File: src/rtl/alu_ctrl_pkg.sv
// Opcode map, controller state encoding and instruction-decode helpers
// shared by the ALU execution controller.
package alu_ctrl_pkg;

  localparam logic [4:0] OP_DEC_R  = 5'b00101;
  localparam logic [4:0] OP_DEC_I  = 5'b00110;
  localparam logic [4:0] OP_XOR_R  = 5'b00111;
  localparam logic [4:0] OP_XOR_I  = 5'b01000;
  localparam logic [4:0] OP_NAND_R = 5'b01001;
  localparam logic [4:0] OP_NAND_I = 5'b01010;
  localparam logic [4:0] OP_ROR_R  = 5'b01011;
  localparam logic [4:0] OP_ROR_I  = 5'b01100;
  localparam logic [4:0] OP_INC    = 5'b10010;

  typedef enum logic [2:0] {
    ST_IDLE,
    ST_RD1,
    ST_RD2,
    ST_EXEC,
    ST_ALU,
    ST_WB,
    ST_ERR
  } ctrl_state_t;

  function automatic logic is_legal(input logic [4:0] op);
    return ((op >= OP_DEC_R) && (op <= OP_ROR_I)) || (op == OP_INC);
  endfunction

  function automatic logic is_imm(input logic [4:0] op);
    return (op == OP_DEC_I) || (op == OP_XOR_I) || (op == OP_NAND_I) || (op == OP_ROR_I);
  endfunction

  function automatic logic is_unary(input logic [4:0] op);
    return (op == OP_DEC_R) || (op == OP_DEC_I) || (op == OP_INC);
  endfunction

endpackage

File: src/rtl/alu_exec_ctrl.sv
// Serialises shared-ALU use: accept, read rs1/rs2, execute, write back; done 5 cycles after accept.
// One instruction in flight; instr_ready is low from accept until the controller is back in IDLE.
module alu_exec_ctrl #(
  parameter int DATA_W = 10,
  parameter int RA_W   = 3
) (
  input  logic              clk,
  input  logic              rst,
  input  logic              instr_valid,
  output logic              instr_ready,
  input  logic [4:0]        instr_opcode,
  input  logic [RA_W-1:0]   instr_rd,
  input  logic [RA_W-1:0]   instr_rs1,
  input  logic [RA_W-1:0]   instr_rs2,
  input  logic [DATA_W-1:0] instr_imm,
  output logic [RA_W-1:0]   rf_raddr,
  input  logic [DATA_W-1:0] rf_rdata,
  output logic              rf_we,
  output logic [RA_W-1:0]   rf_waddr,
  output logic [DATA_W-1:0] rf_wdata,
  output logic [4:0]        alu_opcode,
  output logic [DATA_W-1:0] alu_op1,
  output logic [DATA_W-1:0] alu_op2,
  input  logic [DATA_W-1:0] alu_res,
  input  logic              alu_s,
  input  logic              alu_g,
  output logic              flag_s,
  output logic              flag_g,
  output logic              done,
  output logic              illegal
);
  import alu_ctrl_pkg::*;

  ctrl_state_t       state_q, state_d;
  logic [4:0]        opcode_q, opcode_d;
  logic [RA_W-1:0]   rd_q, rd_d, rs1_q, rs1_d, rs2_q, rs2_d;
  logic [DATA_W-1:0] imm_q, imm_d, op1_q, op1_d, op2_q, op2_d, res_q, res_d;
  logic              s_q, s_d, g_q, g_d, flag_s_q, flag_s_d, flag_g_q, flag_g_d;

  always_ff @(posedge clk or posedge rst) begin
    if (rst) begin
      state_q  <= ST_IDLE;
      opcode_q <= '0;
      rd_q     <= '0;
      rs1_q    <= '0;
      rs2_q    <= '0;
      imm_q    <= '0;
      op1_q    <= '0;
      op2_q    <= '0;
      res_q    <= '0;
      s_q      <= 1'b0;
      g_q      <= 1'b0;
      flag_s_q <= 1'b0;
      flag_g_q <= 1'b0;
    end else begin
      state_q  <= state_d;
      opcode_q <= opcode_d;
      rd_q     <= rd_d;
      rs1_q    <= rs1_d;
      rs2_q    <= rs2_d;
      imm_q    <= imm_d;
      op1_q    <= op1_d;
      op2_q    <= op2_d;
      res_q    <= res_d;
      s_q      <= s_d;
      g_q      <= g_d;
      flag_s_q <= flag_s_d;
      flag_g_q <= flag_g_d;
    end
  end

  always_comb begin
    state_d     = state_q;
    opcode_d    = opcode_q;
    rd_d        = rd_q;
    rs1_d       = rs1_q;
    rs2_d       = rs2_q;
    imm_d       = imm_q;
    op1_d       = op1_q;
    op2_d       = op2_q;
    res_d       = res_q;
    s_d         = s_q;
    g_d         = g_q;
    flag_s_d    = flag_s_q;
    flag_g_d    = flag_g_q;
    instr_ready = 1'b0;
    rf_raddr    = '0;
    rf_we       = 1'b0;
    rf_waddr    = '0;
    rf_wdata    = '0;
    done        = 1'b0;
    illegal     = 1'b0;

    case (state_q)
      ST_IDLE: begin
        // Held low while reset is asserted so nothing is offered as accepted then.
        instr_ready = !rst;
        if (instr_valid) begin
          opcode_d = instr_opcode;
          rd_d     = instr_rd;
          rs1_d    = instr_rs1;
          rs2_d    = instr_rs2;
          imm_d    = instr_imm;
          state_d  = is_legal(instr_opcode) ? ST_RD1 : ST_ERR;
        end
      end
      ST_RD1: begin
        rf_raddr = rs1_q;
        state_d  = ST_RD2;
      end
      ST_RD2: begin
        op1_d    = rf_rdata;
        rf_raddr = rs2_q;
        state_d  = ST_EXEC;
      end
      ST_EXEC: begin
        // The rs2 read is issued for every form and simply discarded when unused.
        op2_d   = is_unary(opcode_q) ? '0 : (is_imm(opcode_q) ? imm_q : rf_rdata);
        state_d = ST_ALU;
      end
      ST_ALU: begin
        res_d   = alu_res;
        s_d     = alu_s;
        g_d     = alu_g;
        state_d = ST_WB;
      end
      ST_WB: begin
        rf_we    = 1'b1;
        rf_waddr = rd_q;
        rf_wdata = res_q;
        done     = 1'b1;
        flag_s_d = s_q;
        flag_g_d = g_q;
        state_d  = ST_IDLE;
      end
      ST_ERR: begin
        illegal = 1'b1;
        state_d = ST_IDLE;
      end
      default: state_d = ST_IDLE;
    endcase
  end

  assign alu_opcode = opcode_q;
  assign alu_op1    = op1_q;
  assign alu_op2    = op2_q;
  assign flag_s     = flag_s_q;
  assign flag_g     = flag_g_q;

endmodule

File: config.mk
export PLATFORM = ihp-sg13g2
export DESIGN_NAME = alu_exec_ctrl
export DESIGN_NICKNAME = d
export VERILOG_FILES = /design/src/rtl/alu_ctrl_pkg.sv /design/src/rtl/alu_exec_ctrl.sv
export SDC_FILE = /design/constraint.sdc
export NUM_CORES = 1
export LEC_CHECK = 0
export BUFFER_PORTS_ARGS = -buffer_cell sg13g2_buf_1
export CAP_MARGIN = 20
export CORE_MARGIN = 30
export CORE_UTILIZATION = 50
export CTS_BUF_LIST = sg13g2_buf_16
export DETAILED_ROUTE_END_ITERATION = 6
export PLACE_DENSITY_LB_ADDON = 0.08
export REMOVE_ABC_BUFFERS = 1
export SETUP_SLACK_MARGIN = 0.05
export SLEW_MARGIN = 20
export SYNTH_ARGS = -nofsm -noshare
export SYNTH_HDL_FRONTEND = slang
export SYNTH_SLANG_ARGS = --single-unit
File: constraint.sdc
create_clock -name clk -period 1.5 [get_ports clk]
set_input_delay 0.075 -clock clk [delete_from_list [all_inputs] [get_ports clk]]
set_output_delay 0.075 -clock clk [all_outputs]
set_load 0.03 [all_outputs]
==> results of run 1 <==
## what timing repair did
item | in CTS | in global routing
hold endpoints to repair | 0 | 0
hold buffers | 0 | 0
endpoints found under the setup margin | 0 | 1
gates resized for setup | 0 | 1
## sequential cells by signal, summed over array words and instances (netlist names)
| register | cells |
|---|---|
| alu_op1 | 10 |
| alu_op2 | 10 |
| imm_q | 10 |
| res_q | 10 |
| alu_opcode | 5 |
| rd_q | 3 |
| rs1_q | 3 |
| rs2_q | 3 |
| state_q | 3 |
| flag_g | 1 |
| flag_s | 1 |
| g_q | 1 |
| s_q | 1 |
## cell type report
| type | instances | area (um^2) |
|---|---|---|
| Fill cell | 481 | 3228 |
| Sequential cell | 61 | 2988 |
| Clock buffer | 17 | 771.1 |
| Clock inverter | 3 | 16.33 |
| Inverter | 12 | 65.32 |
| Multi-Input combinational cell | 141 | 1784 |
| Timing Repair Buffer | 124 | 912.6 |
## where the power goes
group / total, mW / internal [mW] / switching [mW]
Combinational: 1.98 / 0.908 / 1.08
Clock: 2.20 / 1.64 / 0.569
Sequential: 3.64 / 3.33 / 0.315
Total: 7.83 / 5.87 / 1.96
## routing by layer
| layer | global-route usage (%) | vias up | part of all wire (%) |
|---|---|---|---|
| Metal5 | 0 | - | 0 |
| Metal4 | 0 | 0 | 0.47 |
| Metal3 | 8.511 | 8 | 43 |
| Metal2 | 14.87 | 851 | 57 |
| Metal1 | - | 1103 | - |
## worst max-delay path, cell delays in order, from the launching register on
cell      delay, ps
dfrbpq_1        230
nor2b_2         170
and2_1          150
buf_1           160
and2_1          120
buf_1           160
## Yosys cell counts
master	instances
or2_1	1
and3_1	1
a22oi_1	5
mux2_1	47
nor2b_1	3
buf_1	1
inv_1	12
nor3_2	2
or3_2	1
nand2_2	2
xor2_1	2
nor3_1	3
nand2b_1	5
mux2_2	1
o21ai_1	2
a221oi_1	10
dfrbpq_1	61
and2_1	17
buf_2	6
buf_4	5
nand2_1	13
nor2_1	10
nand3_1	3
nand3b_1	1
a21oi_1	12
## worst paths after layout
kind	to	depth (start not counted)
hold reg to reg	alu_op2[0]	2
setup reg to reg	alu_op2[2]	6
max in group asynchronous	imm_q[2]	5
min in group asynchronous	alu_op1[1]	2
hold / removal	res_q[0]	2
setup / recovery	rf_wdata[8]	5
## cell families after synthesis
group                     synth area share, %
and+or+nand+nor                         11.10
DFF                                     60.16
muxes                                   17.57
AOI/OAI and AO/OA                       6.571
buffers and inverters                   4.018
xor gates and xnor gates               0.5844
## per-stage QoR
| stage | total power, mW | hold WS [ps] | cells | util (%) |
|---|---|---|---|---|
| after floorplan | 5.044 | 187.7 | 214 | - |
| after global placement | 5.647 | 265.4 | 337 | 58.77 |
| after detailed placement | 5.687 | 266.1 | 338 | 58.84 |
| after CTS | 7.919 | 40.63 | 358 | 66.91 |
| after global routing | 8.194 | 16.18 | 358 | 66.95 |
| final | 7.832 | 49.20 | 358 | 66.95 |
==> results.py, run 1 <==
metrics = {
    "floorplanning": {
        "num_rows": 26,
        "num_io_pins": 96,
        "tap_cells": 0,
        "core_area_um2": 9765,
        "fp.dieW_um": 159.7,
        "die-area_um2": 25500,
        "start_util_pct": 50.87,
        "fp.dieH_um": 159.7,
    },
    "global_route": {
        "antenna_found_initial": 0,
        "grt_overflow": 0,
        "grt_pass1_wl_mm": 15.57,
        "grt_max_degree": 17,
        "first_global_vias": 2181,
        "grt_usage_pct": 5.664,
    },
    "final_layout": {
        "drive_gt1_share_pct": 7.821,
        "syn2layout_area_growth_pct": 31.59,
        "finalInstanceArea_um2": 6537,
        "fin_nets": 406,
        "mostFrequentLayoutCells": "buf_1, dfrbpq_1, mux2_1",
        "final_common_cell": "buf_1",
        "diodes": 0,
    },
    "yosys": {
        "syn_area_um2": 4968,
        "synth_area_leaders": "dfrbpq_1, mux2_1, and2_1, a221oi_1, a21oi_1",
        "yosys.area.top_type": "dfrbpq_1",
        "ys_seq_area_share_pct": 60.16,
        "synth_warnings": 1,
        "ys_types": 25,
        "synthDominantCellAreaShare_pct": 60.16,
        "ys_ff_latch": 61,
        "syn_inst": 226,
        "avgSynthCellArea_um2": 21.98,
    },
    "clock_tree": {
        "htree_levels": 4,
        "cts_setup_buffers": 0,
        "cts_buffers": 17,
        "clk_pin_slew_worst_paths_ps": 20,
        "cts_tree": "built",
        "clkSinkCount": 61,
        "root_buffer": "buf_16",
        "insertion_delay_ps": 220,
        "cts_buffer_depth": 2,
    },
    "run": {
        "maxCapViolCount": 0,
    },
    "sta": {
        "drv_slew": 0,
        "drv_fanout": 1,
        "layout_min_cycle_time_ps": 1281,
        "rsz0062_at_grt": "false",
        "final-hold-violation-count": 0,
        "final.setup.worst_slack_ps": 219.4,
        "relSlewSlack_pct": 90.08,
        "fmax_mhz": 780.9,
        "skew_ps": 12.60,
        "finalSetupViolCount": 0,
        "fin_crit_sh_pct": 85.37,
        "setup-tns-final_ps": 0,
        "worst_slew_pin_slew_ps": 248.7,
    },
    "pwr": {
        "p_leak_nw": 250.4,
        "peakVddDrop_uv": 9140,
        "power_density_nw_per_um2": 1198,
    },
    "setup_path": {
        "cp-start-kind": "flip-flop",
        "rrSetupSlack_ps": 380,
        "required_ps": 1420,
        "setup.worst_path.start": "state_q[0]",
        "path_class": "flip-flop to output pin",
        "crit_arrival_ps": 1210,
        "worstSetupEndpointType": "output pin",
        "crit_fanout": 8,
        "reg2reg_from": "alu_opcode[2]",
    },
    "run_status": {
        "run_status": "finished with violations",
        "violations": "max-fanout violations",
    },
    "placed_design": {
        "place.gp.congestion": 0.5562,
        "port_buffers": 95,
        "place_area_um2": 5746,
        "pre_cts_ws_ps": 321.7,
        "dp_hpwl_mm": 8.660,
    },
    "drt": {
        "drt_iter0_drc": 98,
        "metal3WireLength_mm": 4.405,
        "dr_wl_metal4_um": 48,
        "first_pass_iters": 4,
        "drt-vias-per-instance": 5.480,
        "drc": 0,
        "metal2_length_mm": 5.860,
        "wl_per_cell_um": 28.81,
        "via_count": 1962,
        "drt_wl_total_mm": 10.31,
        "antenna_left": 0,
    },
    "min_path": {
        "hold_path_class": "input pin to flip-flop",
        "hp-start": "alu_res[0]",
    },
}
Note: power is estimated with default switching activity, not from simulation.
==> run 2: changes to the inputs <==
--- a/config.mk
+++ b/config.mk
@@ -11,6 +11,7 @@
 export CORE_UTILIZATION = 50
 export CTS_BUF_LIST = sg13g2_buf_16
 export DETAILED_ROUTE_END_ITERATION = 6
+export MAX_ROUTING_LAYER = Metal4
 export PLACE_DENSITY_LB_ADDON = 0.08
 export REMOVE_ABC_BUFFERS = 1
 export SETUP_SLACK_MARGIN = 0.05
==> run 2 against run 1 <==
Compared with the run above:
- the run still ends with max-fanout violations unresolved
- non-clock buffer count unchanged
- sequential power about the same
- clock skew decreased by 5.4 ps
- largest cell class unchanged
==> results.py, run 2 (synthesis gave the netlist of run 1 again) <==
metrics = {
    "setup_path": {
        "r2r_end": "flag_g",
        "rrSetupSlack_ps": 370,
        "required_ps": 1420,
        "reg2reg_from": "state_q[2]",
        "worstSetupEndpointType": "output pin",
        "crit_arrival_ps": 1220,
        "reg2reg_depth": 5,
        "path_class": "flip-flop to output pin",
        "crit_fanout": 8,
        "cp-start-kind": "flip-flop",
    },
    "drt": {
        "metal3WireLength_mm": 4.402,
        "dr.max_layer_used": "Metal4",
        "drt_wl_total_mm": 10.31,
        "drc": 0,
        "metal2_length_mm": 5.859,
        "drt-vias-per-instance": 5.489,
        "wl_per_cell_um": 28.79,
        "via_count": 1965,
        "drt_iter0_drc": 93,
        "dr_wl_metal4_um": 44,
        "antenna_left": 0,
        "first_pass_iters": 4,
    },
    "placed_design": {
        "place.gp.congestion": 0.6938,
        "dp.cells": 338,
        "port_buffers": 95,
        "place_area_um2": 5746,
        "dp_hpwl_mm": 8.660,
        "pre_cts_ws_ps": 321.7,
    },
    "sta": {
        "drv_slew": 0,
        "rsz0062_at_grt": "false",
        "fmax_mhz": 775.0,
        "relSlewSlack_pct": 90.10,
        "skew_ps": 7.162,
        "setup-tns-final_ps": 0,
        "worst_slew_pin_slew_ps": 248.3,
        "drv_fanout": 1,
        "final.setup.worst_slack_ps": 209.6,
        "final-hold-violation-count": 0,
        "fin_crit_sh_pct": 86.03,
        "finalSetupViolCount": 0,
        "layout_min_cycle_time_ps": 1290,
        "whs_ps": 52.21,
    },
    "pwr": {
        "power_density_nw_per_um2": 1198,
        "finalPower_mw": 7.832,
        "p_leak_nw": 250.4,
        "peakVddDrop_uv": 9167,
    },
    "global_route": {
        "grt_max_degree": 17,
        "grt_usage_pct": 7.877,
        "first_global_vias": 2188,
        "antenna_found_initial": 0,
        "grt_overflow": 0,
        "grt_pass1_wl_mm": 15.59,
    },
    "floorplanning": {
        "num_io_pins": 96,
        "start_util_pct": 50.87,
        "num_rows": 26,
        "die-area_um2": 25500,
        "core_area_um2": 9765,
        "tap_cells": 0,
        "fp.dieW_um": 159.7,
        "fp.dieH_um": 159.7,
    },
    "run_status": {
        "run_status": "finished with violations",
        "violations": "max-fanout violations",
    },
    "min_path": {
        "hp-start": "instr_imm[7]",
        "holdPathEnd": "imm_q[7]",
        "whs_path_depth": 2,
        "hold_path_class": "input pin to flip-flop",
    },
    "clock_tree": {
        "cts_buffers": 17,
        "ctsHoldBuffers": 0,
        "cts_buffer_depth": 2,
        "clk_pin_slew_worst_paths_ps": 20,
        "insertion_delay_ps": 210,
        "root_buffer": "buf_16",
        "htree_levels": 4,
        "cts_tree": "built",
        "clkSinkCount": 61,
    },
    "run": {
        "maxCapViolCount": 0,
    },
    "final_layout": {
        "mostFrequentLayoutCells": "buf_1, dfrbpq_1, mux2_1",
        "finalInstanceArea_um2": 6537,
        "fin_cells": 358,
        "drive_gt1_share_pct": 7.821,
        "final_common_cell": "buf_1",
        "diodes": 0,
        "syn2layout_area_growth_pct": 31.59,
        "finish.utilization_pct": 66.95,
        "fin_nets": 406,
    },
}
## run 2: cell counts in the layout (fill, tap and decap cells not counted)
Identical to the previous run, type by type.
## run 2: per-layer routing
| layer | global-route usage [%] | vias to the layer above |
|---|---|---|
| Metal4 | 0 | 0 |
| Metal1 | - | 1105 |
| Metal2 | 14.81 | 848 |
| Metal5 | - | - |
| Metal3 | 8.606 | 12 |
## run 2: how the worst max path moves through the flow
stage                     from           to  slack [ps]  depth (start not counted)
floorplan                  rst  instr_ready         120                          2
global placement    state_q[0]       flag_s         370                          5
detailed placement  state_q[0]       flag_g         320                          5
CTS                 state_q[0]  rf_wdata[8]         130                          5
global route        state_q[2]  rf_wdata[8]          90                          5
finish              state_q[2]  rf_wdata[8]         210                          5
## run 2: critical path, cell delays in order, from the launching register on
cell	delay, ps
dfrbpq_1	250
buf_1	160
and2_1	150
buf_1	160
and2_1	120
buf_1	170
## run 2: area by class of cell
type / count / area [um^2]
clock buffer: 17 / 771.1
clock inverter: 3 / 16.33
fill: 481 / 3228
inverter: 12 / 65.32
multi-input combinational: 141 / 1784
sequential: 61 / 2988
timing repair buffer: 124 / 912.6
## run 2: repair_timing
item,in CTS,in global routing
endpoints found under the setup margin,0,3
gates resized for setup,0,1
setup buffers,0,0
## run 2: power by group
group | total [mW] | internal (mW) | switching [mW]
Combinational | 1.98 | 0.908 | 1.07
Sequential | 3.65 | 3.33 | 0.317
Clock | 2.20 | 1.64 | 0.568
Total | 7.83 | 5.87 | 1.96
